--- config.mk ---
export PLATFORM = asap7
export DESIGN_NAME = counter_sched
export DESIGN_NICKNAME = d
export VERILOG_FILES = /design/src/rtl/counter_sched_pkg.sv /design/src/rtl/counter_sched_rr_arbiter.sv /design/src/rtl/counter_sched.sv
export SDC_FILE = /design/constraint.sdc
export NUM_CORES = 1
export LEC_CHECK = 0
export BUFFER_PORTS_ARGS = -buffer_cell BUFx2_ASAP7_75t_R
export CORE_AREA = 1 1 7.9 8.1
export CORNER = WC
export DETAILED_ROUTE_END_ITERATION = 12
export DIE_AREA = 0 0 8.9 9.1
export GPL_TIMING_DRIVEN = 0
export PLACE_DENSITY = 0.82
export SLEW_MARGIN = 20
export SYNTH_ARGS = -nofsm -noshare
export SYNTH_HDL_FRONTEND = slang
export SYNTH_SLANG_ARGS = --single-unit
export TNS_END_PERCENT = 100
--- constraint.sdc ---
# times in ps, capacitances in fF
create_clock -name clk -period 458 [get_ports clk]
set_input_delay 22.9 -clock clk [delete_from_list [all_inputs] [get_ports clk]]
set_output_delay 22.9 -clock clk [all_outputs]
set_load 5 [all_outputs]
--- src/rtl/counter_sched_pkg.sv ---
// Shared types and defaults for the counter scheduler: FSM state encoding,
// default sizing and a small modulo helper for the round-robin pointer.
package counter_sched_pkg;

  localparam int DEF_NREQ = 4;
  localparam int DEF_CW   = 6;

  typedef enum logic [1:0] {
    ST_IDLE  = 2'd0,
    ST_GRANT = 2'd1,
    ST_COUNT = 2'd2,
    ST_DONE  = 2'd3
  } state_e;

  function automatic int inc_mod(input int v, input int n);
    return (v + 1 >= n) ? 0 : v + 1;
  endfunction

endpackage

--- src/rtl/counter_sched_rr_arbiter.sv ---
// Combinational round-robin picker: scans upward from ptr_i (mod NREQ) and
// returns the first requester found as a one-hot vector.
module rr_arbiter
  import counter_sched_pkg::*;
#(
  parameter int NREQ = DEF_NREQ,
  parameter int PW   = 2
) (
  input  logic [NREQ-1:0] req_i,
  input  logic [PW-1:0]   ptr_i,
  output logic [NREQ-1:0] gnt_o
);

  logic [PW:0] idx_w;
  logic        found;

  always_comb begin
    gnt_o = '0;
    found = 1'b0;
    idx_w = '0;
    for (int k = 0; k < NREQ; k++) begin
      // one extra bit so ptr+k can be folded back below NREQ
      idx_w = {1'b0, ptr_i} + (PW+1)'(k);
      if (idx_w >= (PW+1)'(NREQ)) begin
        idx_w = idx_w - (PW+1)'(NREQ);
      end
      if (!found && req_i[idx_w[PW-1:0]]) begin
        gnt_o[idx_w[PW-1:0]] = 1'b1;
        found = 1'b1;
      end
    end
  end

endmodule

--- src/rtl/counter_sched.sv ---
// Shared interval counter: requesters are granted round-robin, the owner's
// terminal count is latched and counted up to, then a one-cycle done is issued.
//
// state    | meaning
// ST_IDLE  | no owner; arbitrate pending requests
// ST_GRANT | owner granted; latch its terminal count, clear counter
// ST_COUNT | counting up to the latched terminal count; abort cancels
// ST_DONE  | done pulse to owner, grant still held
module counter_sched
  import counter_sched_pkg::*;
#(
  parameter int NREQ = DEF_NREQ,
  parameter int CW   = DEF_CW
) (
  input  logic               clk,
  input  logic               reset,
  input  logic [NREQ-1:0]    req,
  input  logic [NREQ*CW-1:0] req_tc,
  input  logic               abort,
  output logic [NREQ-1:0]    grant,
  output logic               busy,
  output logic [CW-1:0]      count,
  output logic [NREQ-1:0]    done
);

  localparam int PW = (NREQ > 1) ? $clog2(NREQ) : 1;

  state_e          state_q, state_d;
  logic [PW-1:0]   owner_q, owner_d;
  logic [PW-1:0]   ptr_q, ptr_d;
  logic [CW-1:0]   tc_l_q, tc_l_d;
  logic [CW-1:0]   count_q, count_d;
  logic [NREQ-1:0] grant_q, grant_d;
  logic [NREQ-1:0] done_q, done_d;
  logic            busy_q, busy_d;

  logic [NREQ-1:0] win_oh;
  logic [PW-1:0]   win_idx;
  logic [PW-1:0]   ptr_next;
  logic [CW-1:0]   tc_sel;

  rr_arbiter #(
    .NREQ (NREQ),
    .PW   (PW)
  ) u_arb (
    .req_i (req),
    .ptr_i (ptr_q),
    .gnt_o (win_oh)
  );

  always_comb begin
    win_idx = '0;
    for (int i = 0; i < NREQ; i++) begin
      if (win_oh[i]) begin
        win_idx = PW'(i);
      end
    end
  end

  always_comb begin
    tc_sel = '0;
    for (int i = 0; i < NREQ; i++) begin
      if (owner_q == PW'(i)) begin
        tc_sel = req_tc[i*CW +: CW];
      end
    end
  end

  assign ptr_next = PW'(inc_mod(int'(owner_q), NREQ));

  always_comb begin
    state_d = state_q;
    owner_d = owner_q;
    ptr_d   = ptr_q;
    tc_l_d  = tc_l_q;
    count_d = count_q;
    grant_d = grant_q;
    done_d  = '0;

    unique case (state_q)
      ST_IDLE: begin
        grant_d = '0;
        count_d = '0;
        if (|req) begin
          state_d = ST_GRANT;
          owner_d = win_idx;
          grant_d = win_oh;
        end
      end
      ST_GRANT: begin
        tc_l_d  = tc_sel;
        count_d = '0;
        state_d = ST_COUNT;
      end
      ST_COUNT: begin
        if (abort) begin
          state_d = ST_IDLE;
          grant_d = '0;
          count_d = '0;
          ptr_d   = ptr_next;
        end else if (count_q == tc_l_q) begin
          state_d = ST_DONE;
          done_d  = grant_q;
        end else begin
          count_d = count_q + CW'(1);
        end
      end
      ST_DONE: begin
        state_d = ST_IDLE;
        grant_d = '0;
        count_d = '0;
        ptr_d   = ptr_next;
      end
    endcase

    busy_d = (state_d != ST_IDLE);
  end

  always_ff @(posedge clk) begin
    if (reset) begin
      state_q <= ST_IDLE;
      owner_q <= '0;
      ptr_q   <= '0;
      tc_l_q  <= '0;
      count_q <= '0;
      grant_q <= '0;
      done_q  <= '0;
      busy_q  <= 1'b0;
    end else begin
      state_q <= state_d;
      owner_q <= owner_d;
      ptr_q   <= ptr_d;
      tc_l_q  <= tc_l_d;
      count_q <= count_d;
      grant_q <= grant_d;
      done_q  <= done_d;
      busy_q  <= busy_d;
    end
  end

  assign grant = grant_q;
  assign done  = done_q;
  assign busy  = busy_q;
  assign count = count_q;

endmodule

=== Word level (Yosys, flattened, before mapping) ===
Index checks and enable logic that the tools add are counted.

* Memories kept: 0
* Logic and storage cells: 112
* Register bits after elaboration: 27
* Output and inout port bits: 15
* Input port bits: 31
* RAM bits: 0
* Latch bits: 0
* Memory bits (read-only): 0

* Divide/modulo/power cells: 0
* Reduce and logical (&&, ||, !) cells: 21
* Equal/unequal tests: 9
* Multiplexer cells: 47
* Multiply operators: 0
* $lt $le $gt $ge: 13
* Bitwise gates (word level): 5
* Shifts and indexed selects: 0
* $add $sub $neg: 9

{| class="wikitable"
|+ Operators by type and width
! kind !! count
|-
| $mux W6 || 6
|-
| $mux W4 || 6
|-
| $mux W2 || 11
|-
| $ge A3 B3 Y1 const B || 4
|-
| $lt A2 B3 Y1 const B || 4
|-
| $mux W1 || 12
|-
| $or A4 B4 Y4 || 3
|-
| $pmux W4 S3 || 1
|-
| $pmux W6 S2 || 1
|-
| $bmux W1 S2 || 4
|-
| $demux W1 S2 || 4
|-
| $eq A2 B2 Y1 const B || 4
|-
| $ge A2 B1 Y1 const B || 4
|-
| $pmux W2 S4 || 1
|-
| $reduce_or A4 Y1 || 2
|-
| $sub A2 B1 Y2 const B || 4
|-
| $logic_and A1 B1 Y1 || 7
|-
| $add A2 B1 Y3 const B || 2
|-
| $add A2 B2 Y3 const B || 2
|-
| $add A6 B1 Y6 const B || 1
|-
| $eq A6 B6 Y1 || 1
|-
| $reduce_and A2 Y1 || 3
|-
| $eq A2 B1 Y1 const B || 2
|-
| $logic_not A2 Y1 || 2
|-
| other kinds (9) || 13
|}

=== Longest topological paths before layout ===
Gate-level depths: netlist of run 1.

* Depth after elaboration: 17
* Mapped depth: 6
* Depth with buffers taken out: 5

=== Hierarchy ===
A second synthesis of run 1 with hierarchy kept.

* Cells, all modules: 200
* Area total of the unflattened synthesis: 24.130 sq um

{| class="wikitable"
|+ Modules (own cells, without submodules)
! module !! instances !! area each (sq um) !! seq. area each (sq um) !! cells an instance
|-
| counter_sched || 1 || 21.520 || 7.873 || 177
|-
| rr_arbiter || 1 || 2.610 || 0.000 || 23
|}

=== Least setup slack after synthesis of run 1 ===
OpenSTA, ideal clock, no wires.

* Path type: register -> register
* Start point: register count_q[0], in the netlist count[0]
* End point: register count_q[5], in the netlist count[5]
* Path slack: 90.5 ps
* Period minus slack after synthesis: 367.5 ps
* Cell stages (with the launch flop): 6
* Arrival time: 337.6 ps
* Setup time: 29.8 ps
* Required time: 428.2 ps
* Buffers on the path: 0
* Path through: DFFHQNx1 > XNOR2x1 > AND5x2 > AO21x2 > OR5x1 > NAND2x1

* Cells in the longest elaborated chain, start to end: 4
* Elaborated cells on any way between the ends: 6
* Classes of those cells: add/sub: 1; eq/ne: 2; mux: 3

{| class="wikitable"
|+ Ends and longest elaborated chain
! what !! RTL line !! text
|-
| start, declared || counter_sched.sv:32 || <nowiki>logic [CW-1:0] count_q, count_d;</nowiki>
|-
| start signal, assigned || counter_sched.sv:134 || <nowiki>count_q <= count_d;</nowiki>
|-
| $add A6 B1 Y6 || counter_sched.sv:105 || <nowiki>count_d = count_q + CW'(1);</nowiki>
|-
| $mux W6 || counter_sched.sv:101 || <nowiki>end else if (count_q == tc_l_q) begin</nowiki>
|-
| $mux W6 || counter_sched.sv:96 || <nowiki>if (abort) begin</nowiki>
|-
| $pmux W6 S2 || counter_sched.sv:80 || <nowiki>unique case (state_q)</nowiki>
|}

Parallel ways exist; a longest one is shown, timed or not. The select of a mux whose other input is x is not followed.
A chain may end at the register's enable or synchronous reset.

=== Final worst setup path of run 1 ===
* Start point: register state_q[0]
* End point: register count_q[5], in the netlist count[5]

* Cells in the longest elaborated chain, start to end: 3
* Elaborated cells on any way between the ends: 7
* Classes of those cells: eq/ne: 4; mux: 1; reduce/logical: 2

{| class="wikitable"
|+ Ends and longest elaborated chain
! what !! RTL line !! text
|-
| start, declared || counter_sched.sv:28 || <nowiki>state_e state_q, state_d;</nowiki>
|-
| start signal, assigned || counter_sched.sv:130 || <nowiki>state_q <= state_d;</nowiki>
|-
| $eq A2 B2 Y1, or another cell as far along || counter_sched.sv:80 ||
|-
| $reduce_or A3 Y1 (no line) || -- ||
|-
| $pmux W6 S2 || counter_sched.sv:80 ||
|}

Parallel ways exist; a longest one is shown, timed or not.

==> results list, run 1 <==
- Routed wire length: 391 um
- VDD sags by at most 1430 uV.
- In this run, the number of DRC markers left after iteration 0 of detailed routing was 23.
- Fraction of final layout cells sized beyond drive strength 1: 0.444
* Share of the core filled with cells: 0.593
- Headroom to the max-slew limit: 0.657
* Library cell with the largest summed area after synthesis: DFFHQNx1
- In the post-synthesis netlist, the biggest area contributors are DFFHQNx1, OA211x2, INVx1.
- Post-CTS setup buffers: 0
- The share of synthesized area in the top cell type comes to 0.342.
- Crit Path Class: flip-flop to flip-flop
- Final weighted congestion in routability-driven placement: 0.501
* Setup slack after layout: 65.3 ps
* Biggest fanout along the worst timing path: 6
* Total gr overflow: 0
- Entering global routing, the biggest net connects 16 pins.
- The number of antenna diodes in the final layout is 0.
* Effective utilization at floorplan: 0.479
- The layer flagged by global routing as most heavily used is M2.
- TritonCTS built the clock tree.
- Comb power frac: 0.315
- Areal power density over the cells: 4800 nW/um^2
- Port buffering added 45 buffers.
* Net count after synthesis: 217
- The min-delay analysis places its worst path in the category primary input to flip-flop.
* Post-synthesis instance total: 186
- For this run, asynchronously set or reset flops after synthesis account for 0.
* Total via count in the routed design: 1681
- The floorplan has 26 rows.
- Worst slack at placement: 78.8 ps
* Overall track demand over capacity in global routing: 0.0649
* H-tree levels: 1
- Post-DP HPWL: 323 um
- The worst setup path is launched from a flip-flop.
- Detailed-route wire length per cell: 1.34 um
- Worst R2R Start: state_q[0]
* Synthesized area per cell: 0.124 um^2
* Commonest non-fill, non-tap cell in the layout: BUFx2
* Worst-path clk slew: 71 ps
* Outcome: completed
* Final Skew: 8.52 ps
- Clock latency at the later pin of the worst-skew pair: 76 ps
- Worst Max-Slew Pin Slew: 110 ps
- Area of the mapped netlist: 23.1 um^2
- For this run, the register share of the synthesized area comes to 0.342.
- Y dimension of the die: 9.10 um
- Once detail routing completed, the nets flagged for antenna violations numbered 0.
- In this run the most critical hold path is launched from req[3].
- The final hold violation count came to 0.
* Core region area: 48.1 um^2
- Setup repair after global routing left no endpoint under its margin.
- Data arrival time of the worst path: 448 ps
- In the routed layout, each cell is associated on average with a via count of 5.78.
* Data required time of the critical path: 513 ps
* I/O pins: 46
* Max Transition Viols Final: 0
* Chip width: 8.90 um
- Most used cells in the layout excluding fill and tap cells: BUFx2, INVx1, DFFHQNx1
- The clock passes through at most 2 buffers.
- In the synthesized netlist the dominant register cell turns out to be DFFHQNx1.
* 1st-pass router iterations: 3
* Die footprint: 81.0 um^2
- Clock tree root driver cell: BUFx2
- Number of maximum-capacitance constraint violations: 0
* Global Route M4 Usage: 0.0355
- Pint: 97.5 uW
- Number of nets in the final layout: 271
- Of the total power, registers draw 0.477.
- The clock net in this run drives a total of 27 sinks.
* Endpoint type of the worst setup path: flip-flop
* Net switching power: 39.4 uW
* Timing startpoint of the critical path: state_q[0]
- Cells after DPL: 283
* Number of buffers created by CTS: 3
- GRT M2 Usage: 0.143
* Switching power as a share of total power: 0.287
- The routed design could run at a clock period as short as 393 ps.
* Post-route clock period utilization: 0.857
- Global-route wire length before repair: 680 um
- Setup violations remaining at the end of the flow were counted as 0.
- Tot Pwr: 137 uW
* Portion of total power attributed to the clock network: 0.209
- Vias in the first global route: 1609
- Number of storage elements in the synthesis netlist: 27
* Setup_tns: 0 ps
- From synthesis to final layout, the design area changed by 23.9%.
- Static Leakage: 346 nW
- For this run, the number of Yosys warnings is 1.
* Number of different library cells in the post-synthesis netlist: 36
- For this run, the number of standard cells in the final layout without fillers is 291.
- In the routed design, unresolved DRC markers number 0.
* M3 Resource Use GR: 0.119
- Peak Freq: 2550 MHz
state kept, by name, indices dropped and copies added, names as in the netlist:
name	count
tc_l_q	6
ptr_q	2
grant	4
owner_q	2
state_q	2
count	6
done	4
busy	1
cell families after synthesis:
group / after synthesis / synth area share
buffers and inverters: 48 / 0.127
AOI/OAI and AO/OA: 46 / 0.236
and+or+nand+nor: 58 / 0.245
xor gates and xnor gates: 7 / 0.0506
DFF: 27 / 0.342
per-stage QoR:
stage | instance area, um^2 | hold WS (ps)
floorplan | 23.1 | 42.3
global placement | 27.8 | 76.8
detailed placement | 27.8 | 76.4
CTS | 28.6 | 2.08
global route | 28.6 | 2.39
finish | 28.6 | 4.33
routing by layer:
metal	wire length, um	up-vias
M3	171	83
M1	-	728
M7	0	-
M5	15	0
M4	42	20
M6	0	0
M2	161	850
final timing paths:
check / end / slack (ps) / cells after the start
setup / recovery: count[5] / 65 / 5
hold / removal: grant[3] / 4 / 4
setup reg to reg: count[5] / 65 / 5
hold reg to reg: grant[0] / 83 / 1
cell usage after synthesis (4+ instances only):
cell      count
NAND2x1       7
AND3x1       14
INVx1        34
OA21x2        5
AOI211x1      4
DFFHQNx1     27
OR2x2         8
NOR2x1        7
OR3x1         6
AO21x1       10
OA211x2      14
BUFx2         6
OR4x1         5
layout make-up:
class                      count  area (um^2)
fill                         265         19.6
tap                           52         1.52
clock buffer                   4        0.423
sequential                    27         7.87
timing repair buffer          49         3.57
buffer                        13         1.34
inverter                      35         1.57
multi-input combinational    111         12.3
critical path, cell delays in order (launching register included):
cell,delay (ps)
DFFHQNx1,134
INVx4,26
OR3x1,64
OR2x2,51
OR5x1,76
NAND2x1,19
power by group through the flow:
stage / clock (mW) / sequential, mW / combinational, mW
floorplan: 0 / 0.0672 / 0.0351
global placement: 0 / 0.0677 / 0.0424
detailed placement: 0 / 0.0677 / 0.0428
CTS: 0.0291 / 0.0655 / 0.0433
global route: 0.0304 / 0.0659 / 0.0454
finish: 0.0286 / 0.0654 / 0.0432
repair_timing:
action,in CTS,in global routing
gates resized for setup,0,0
endpoints found under the setup margin,0,0
hold buffers,4,0
endpoints found under the hold margin,9,0
Power figures use the tool's default switching activity.
==> run 2, diff against run 1 <==
Settings changed: BUFFER_PORTS_ARGS -buffer_cell BUFx2_ASAP7_75t_R to -buffer_cell BUFx4_ASAP7_75t_R, CTS_BUF_LIST set to BUFx8_ASAP7_75t_R, PLACE_DENSITY 0.82 to 0.75.
==> run 2 against run 1 <==
  * Clock power grew 27%
  * Combinational power grew 5.1%
  * Setup slack gained 11 ps
  * Sequential power is essentially flat
  * Final area grew 4.2%
  * Core utilization grew 2.5 points
  * Register-to-register slack gained 11 ps
  * Maximum frequency grew 2.8%
  * Clock skew shrank 5.5 ps
  * Critical path depth is the same
  * Largest cell class unchanged
  * Die area is the same
  * Critical endpoint unchanged
  * Routed wire length grew 3.6%
==> results list, run 2 (same netlist as run 1, synthesis figures left out) <==
- Outcome: completed
- Portion of total power attributed to the clock network: 0.247 (+0.038)
- Number of hold buffers added after CTS: 0 (-4)
* Total via count in the routed design: 1696 (+0.89%)
- Final weighted congestion in routability-driven placement: 0.502 (+0.16%)
- Detail-routed via count per cell: 5.91 (+2.3%)
- Non-filler cells, final: 287 (-1.4%)
- Endpoints failing setup: 0 (unchanged)
- The number of remaining DRC errors is 0 (unchanged).
- Final hold violation count: 0 (unchanged)
- Data arrival time of the worst path: 430 ps (-18 ps)
* Wire length on M2: 169 um (+5.0%)
- The first-pass iteration count of the detailed router was 3 (unchanged).
* Vias in the first global route: 1613 (+0.25%)
* Num rows: 26 (unchanged)
* Setup_tns: 0 ps (unchanged)
- The depth of the most critical reg-to-reg path is 5 (unchanged).
- The register area came to 7.87 um^2 (unchanged).
- Antenna Diode Count: 0 (unchanged)
- Clock tree root driver cell: BUFx8
* Number of inserted filler cells in the final layout: 270 (+1.9%)
* Antenna Violating Nets Remaining: 0 (unchanged)
- The library cells used most frequently in the layout, excluding fill and tap cells, are BUFx4, INVx1, DFFHQNx1.
- The highest cell delay on the worst timing path came to 110 ps (-25 ps).
- Detailed-route wire length per cell: 1.41 um (+5.0%)
- The total global routing overflow was 0 (unchanged).
- The post-layout minimum cycle time is 382 ps (-10.7 ps).
- Peak Freq: 2620 MHz (+2.8%)
* Number of nets in the final layout: 267 (-1.5%)
* Worst Max-Slew Pin Slew: 110 ps (+0.717 ps)
- The fraction of power spent switching nets is 0.280 (-0.00720).
- The maximum level of the CTS H-tree is 1 (unchanged).
- Biggest fanout along the worst timing path: 5 (-1)
* Sequential power share: 0.445 (-0.032)
* TritonCTS sink count: 27 (unchanged)
- The number of instances resized during post-cts repair came to 0 (unchanged).
- The max-cap check violation count is 0 (unchanged).
- I/O pins: 46 (unchanged)
* Cells after DPL: 283 (unchanged)
- The global router's overall resource usage was 0.0666 (+0.00175).
- The total chip power came to 148 uW (+7.6%).
* Worst-case hold path end point: count[1]
* Static Leakage: 394 nW (+14%)
- Tightest hold margin: 8.60 ps (+4.27 ps)
- For this design, the slowest cell found on the critical path is DFFHQNx1.
* Headroom to the max-slew limit: 0.655 (-0.00224)
* Worst IR drop on VDD: 1490 uV (+4.6%)
- Clock tree from TritonCTS: built
- The post-CTS repair timing setup buffer count came to 0 (unchanged).
- The area used by multi-input combinational logic was 12.3 um^2 (unchanged).
* Total M3 wirelength after detailed routing: 179 um (+4.7%)
* Design area: 29.8 um^2 (+4.2%)
- Input/output buffers: 45 (unchanged)
- The maximum buffer depth of the clock tree came to 2 (unchanged).
- Areal power density over the cells: 4960 nW/um^2 (+3.2%)
- The worst register-to-register path begins at count[1].
- The final critical-path share of the clock period was 0.834 (-0.0233).
* Element type at the critical path start: flip-flop
- The internal power component is 106 uW (+8.7%).
- Max Transition Viols Final: 0 (unchanged)
- Wire length on M4: 41 um (-2.4%)
- The effective utilization at floorplan was 0.479 (unchanged).
* Unrepaired setup endpoints after global routing: no
- The area of the core is 48.1 um^2 (unchanged).
- The die boundary height is 9.10 um (unchanged).
- The total wire length after detailed routing is 405 um (+3.6%).
* Net switching power: 41.3 uW (+4.9%)
* Instance area after placement: 29.2 um^2 (+4.7%)
- Global-route wire length before repair: 695 um (+2.2%)
- The worst register-to-register path ends at count[5].
* Setup slack after layout: 76.0 ps (+10.7 ps)
- The min-delay analysis places its worst path in the category primary input to flip-flop.
- Layout-stage area growth over the synthesis result: 29.2%
- Cell chain of the critical path: XNOR2x1 > AND5x2 > AO21x2 > OR5x1 > NAND2x1
- The half-perimeter wire length after detailed placement was 328 um (+1.5%).
- Number of stages on the worst hold path: 3 (-1)
- The relative contribution of combinational cells to total power was 0.308 (-0.007).
- The pin count of the biggest net entering global routing is 17 (+1).
- The data required time at the worst endpoint was 506 ps (-7 ps).
- STA classifies the critical path endpoint as a flip-flop.
* Crit Path Class: flip-flop to flip-flop
- Fraction of final layout cells sized beyond drive strength 1: 0.434 (-0.00947)
- Worst-path clk slew: 28 ps (-43 ps)
* Flop2flop setup slack: 76 ps (+11 ps)
- Share of the core filled with cells: 0.618 (+0.0251)
* Worst slack at placement: 74.9 ps (-3.89 ps)
- The number of DRC markers after the initial detailed-route iteration was 33 (+43%).
* Clock latency at the later pin of the worst-skew pair: 66 ps (-10 ps)
- The TritonCTS buffer count was 3 (unchanged).
* Final Skew: 2.98 ps (-5.54 ps)
* Commonest non-fill, non-tap cell in the layout: BUFx4
- The die area was 81.0 um^2 (unchanged).
- Startpoint of the most critical hold path: reset
* Chip width: 8.90 um (unchanged)
## run 2: cell types whose count changed in the layout (fill, tap and decap cells not counted)
cell | before | now
BUFx2 | 58 | 6
BUFx4 | 0 | 45
BUFx8 | 1 | 4
BUFx10 | 1 | 0
INVx4 | 1 | 2
## run 2: final cells by class
class,count,area share
plain buffers,13,0.0451
clock buffers,3,0.0176
clock inverters,1,0.00294
inverters,35,0.0529
multi-input cells,111,0.412
flip-flops and latches,27,0.264
well taps,52,0.0509
repair buffers,45,0.154
## run 2: worst max-delay path by stage
stage	start	end	slack, ps	cells after the start
after floorplan	count[0]	count[5]	91	5
after global placement	count[0]	count[5]	78	5
after detailed placement	count[0]	count[5]	75	5
after CTS	count[1]	count[5]	74	5
after global routing	count[1]	count[5]	66	5
final	count[1]	count[5]	76	5
## run 2: routing by layer
layer  track usage  vias up  part of all wire
M1               -      721                 -
M2           0.144      870              0.42
M3           0.127       86              0.44
M4          0.0324       19              0.10
M5          0.0216        0             0.037
M6               0        0                 0
M7               0        -                 0
## run 2: power by group through the flow
stage	Combinational [mW]	Clock [mW]	Sequential, mW
after detailed placement	0.0454	0	0.0677
after CTS	0.0456	0.0365	0.0658
after global placement	0.0451	0	0.0677
final	0.0454	0.0364	0.0657
after floorplan	0.0351	0	0.0672
after global routing	0.0475	0.0383	0.0661
## run 2: critical path: cells and delay by family (launching register included)
kind,cells,cell delay [ps]
XOR/XNOR,1,47
AO/OA/AOI/OAI,1,50
AND/OR/NAND/NOR,3,155
flip-flops,1,110
==> run 3, diff against run 2 <==
Settings changed: ABC_AREA set to 1, CORE_AREA 1 1 7.9 8.1 to 1 1 8.6 8.8, DIE_AREA 0 0 8.9 9.1 to 0 0 9.6 9.8, PLACE_DENSITY 0.75 to 0.74.
Clock period 458 ps to 398 ps, I/O delays scaled along.
==> run 3 against run 2 <==
  * Final area up 18%
  * Combinational power up 89%
  * Non-clock buffer count up 3
  * Cell count up 19%
  * Setup slack worse by 64 ps
  * Global-route usage down 0.36 points
  * Core utilization down 0.39 points
  * Clock skew down 0.25 ps
  * Synthesized area up 22%
  * Sequential share of layout area down 4.0 points
  * Maximum frequency down 1.0%
  * Die area up 16%
  * Largest cell class unchanged
  * Largest power group is now combinational logic
==> results list, run 3 <==
- H-tree levels: 1 (unchanged)
* Global-route wire length before repair: 785 um (+13%)
- In the synthesized netlist the dominant register cell turns out to be DFFHQNx1.
* Cell chain of the critical path: BUFx12 > XNOR2x2 > OAI21x1 > NAND2x2 > AND4x2 > NOR3x1 > AOI21x1
- Antenna Diode Count: 0 (unchanged)
- Worst path top cell family by delay: simple AND/OR/NAND/NOR gates
* Min-Delay Path Class: primary input to flip-flop
- Endpoint type of the worst setup path: flip-flop
- Largest net degree at the start of global routing: 15 (-2)
- TritonCTS built the clock tree.
- The biggest fanout along the worst timing path came to 8 (+3).
- The number of global-route vias before repair came to 1901 (+18%).
* Total via count in the routed design: 2007 (+18%)
- 1st-pass router iterations: 3 (unchanged)
- The critical path in this run is classified as flip-flop to flip-flop.
- The final count of pins violating max slew is 0 (unchanged).
* Fraction of final layout cells sized beyond drive strength 1: 0.351 (-0.0832)
- Buffers from clock root to sink, at most: 2 (unchanged)
* Time the final worst path needs with I/O delays and setup: 386 ps (+3.98 ps)
- The final critical-path share of the clock period is 0.970 (+0.136).
- Commonest non-fill, non-tap cell in the layout: BUFx4
- Max stage delay cell, worst path: DFFHQNx1
- The final cell count without fillers was 341 (+19%).
- The slew at the pin with the worst max-slew slack is 104 ps (-6.28 ps).
* Setup_tns: 0 ps (unchanged)
* Main area contributors after synthesis: DFFHQNx1, NOR2x1, NAND2x1
- Setup repair after global routing could not meet its margin everywhere.
* Number of different library cells in the post-synthesis netlist: 33 (-8.3%)
- The max-cap check violation count was 0 (unchanged).
- The worst path buffer plus inverter count came to 1 (+1).
- Synthesized area per cell: 0.120 um^2 (-2.8%)
- The insertion delay to the later sink of the worst-skew pair was 65 ps (about the same).
- Xor/xnor share of the synthesized area: 0.0519 (+0.00135)
- Asr flop ratio synth: 0 (unchanged)
* Layout-stage area growth over the synthesis result: 25.1%
- The cell area after layout is 35.1 um^2 (+18%).
* Number of inserted filler cells in the final layout: 337 (+25%)
- The number of remaining DRC errors is 0 (unchanged).
* Overall track demand over capacity in global routing: 0.0630 (-0.00359)
* Final Skew: 2.73 ps (-0.253 ps)
* Detail-routed via count per cell: 5.89 (-0.40%)
* Y dimension of the die: 9.80 um (+7.7%)
* Instance area after placement: 33.9 um^2 (+16%)
- By area, the combinational part of the netlist is dominated by compound AO/OA/AOI/OAI gates.
* Input/output buffers: 41 (-8.9%)
- The number of DRC markers after the initial detailed-route iteration was 49 (+48%).
- Compound-gate portion of the synthesized area: 0.288 (+0.0519)
* Dominant cell by count in the synthesized netlist: INVx1
- I/O pins: 46 (unchanged)
- Area of the mapped netlist: 28.1 um^2 (+22%)
- The number of placement rows is 28 (+7.7%).
* Net count after synthesis: 264 (+22%)
* Synthesis Warnings: 1 (unchanged)
- Library cell with the largest summed area after synthesis: DFFHQNx1
- The worst hold path begins at req_tc[20].
* Worst-path clk slew: 26 ps (-2 ps)
- The post-synthesis register bit count is 27 (unchanged).
- The final weighted congestion in routability-driven placement was 0.528 (+5.2%).
- The tree is rooted in a BUFx8.
- The area of the core is 57.2 um^2 (+19%).
- The final core utilization was 0.615 (-0.00387).
- Yosys top cell area share: 0.281 (-0.0610)
- Effective utilization at floorplan: 0.491 (+0.0123)
* Static Leakage: 459 nW (+16%)
- The post-synthesis cell count came to 233 (+25%).
- Area share of fa/ha/maj cells after synthesis: 0 (unchanged)
* Die footprint: 94.1 um^2 (+16%)
- CP max stage delay: 85 ps (-24 ps)
- The power density of the placed cells was 5780 nW/um^2 (+17%).
* Headroom to the max-slew limit: 0.675 (+0.0196)
- Routed wire length: 469 um (+16%)
* Outcome: completed
- The top achievable clock speed was 2590 MHz (-1.0%).
- The TritonCTS buffer count was 3 (unchanged).
* Total gr overflow: 0 (unchanged)
- Chip width: 9.60 um (+7.9%)
- The area used by multi-input combinational logic was 17.2 um^2 (+40%).
* Register cell area after layout: 7.87 um^2 (unchanged)
- Proportion of synthesized chip area in sequential cells: 0.281 (-0.0610)
- After synthesis, the most frequently instantiated cells are INVx1, DFFHQNx1, NOR2x1, NAND2x1, AO21x1.
- The post-placement cell count came to 330 (+17%).
- Data arrival time of the worst path: 431 ps (+2 ps)
* TritonCTS sink count: 27 (unchanged)
- Area share of and/or/nand/nor cells after synthesis: 0.271 (+0.0258)
- Timing startpoint of the critical path: ptr_q[0]
- In the layout the commonest cells are BUFx4, INVx1, DFFHQNx1.
* Final hold violation count: 0 (unchanged)
- Tightest hold margin: 1.35 ps (-7.25 ps)
* Antenna Violating Nets Remaining: 0 (unchanged)
- The number of setup violations in the final report was 0 (unchanged).
- The maximum resistive drop on vdd was 1500 uV (+0.78%).
* Number of nets in the final layout: 317 (+19%)
* Detailed-route wire length per cell: 1.38 um (-2.5%)
- Post-DP HPWL: 387 um (+18%)
- The data required time at the worst endpoint is 443 ps (-62 ps).
- The worst register-to-register path begins at ptr_q[0].
- The worst setup path is launched from a flip-flop.
-- run 3: power by group --
part / internal, mW / switching, mW / leakage (nW)
combinational: 0.0414 / 0.0441 / 377
sequential: 0.0727 / 0.00504 / 71.8
clock: 0.0205 / 0.0186 / 10.3
-- run 3: path summary, 6_finish.rpt --
kind | endpoint | slack, ps | cells past startpoint
setup / recovery | owner_q[0] | 12 | 7
hold reg to reg | done[1] | 80 | 1
hold / removal | tc_l_q[2] | 1 | 3
setup reg to reg | owner_q[0] | 12 | 7
-- run 3: cell type report --
| class | instances | share of cell area |
|---|---|---|
| inverters | 35 | 0.0490 |
| clock inverters | 1 | 0.00125 |
| plain buffers | 13 | 0.0399 |
| well taps | 56 | 0.0465 |
| multi-input cells | 158 | 0.490 |
| repair buffers | 48 | 0.134 |
| flip-flops and latches | 27 | 0.224 |
| clock buffers | 3 | 0.0149 |
-- run 3: logic make-up after synthesis --
family,count (synthesis)
simple gates,78
compound gates,71
buf+inv,48
flops,27
xor+xnor,9
-- run 3: what timing repair did --
action,CTS,global route
setup buffers,0,5
hold buffers,1,0
endpoints found under the setup margin,0,5
gates resized for setup,0,7
endpoints found under the hold margin,2,0
-- run 3: metal layers --
metal	vias up	track usage	wire, um
M7	-	0	0
M6	0	0	0
M5	0	0.0259	21
M4	23	0.0242	39
M3	82	0.114	213
M2	1036	0.146	194
M1	866	-	-
-- run 3: worst reg2reg max path: stages (launching register included) --
cell and delay [ps]:
DFFHQNx1 85, BUFx12 54, XNOR2x2 53, OAI21x1 23
NAND2x2 34, AND4x2 66, NOR3x1 29, AOI21x1 22
-- run 3: through the flow --
stage / power, mW / worst slack [ps]
3_5_place_dp: 0.164 / 9.27
3_3_place_gp: 0.163 / 5.17
2_1_floorplan: 0.149 / 24.1
6_report: 0.203 / 12.0
5_1_grt: 0.210 / -3.64
4_1_cts: 0.202 / 6.59
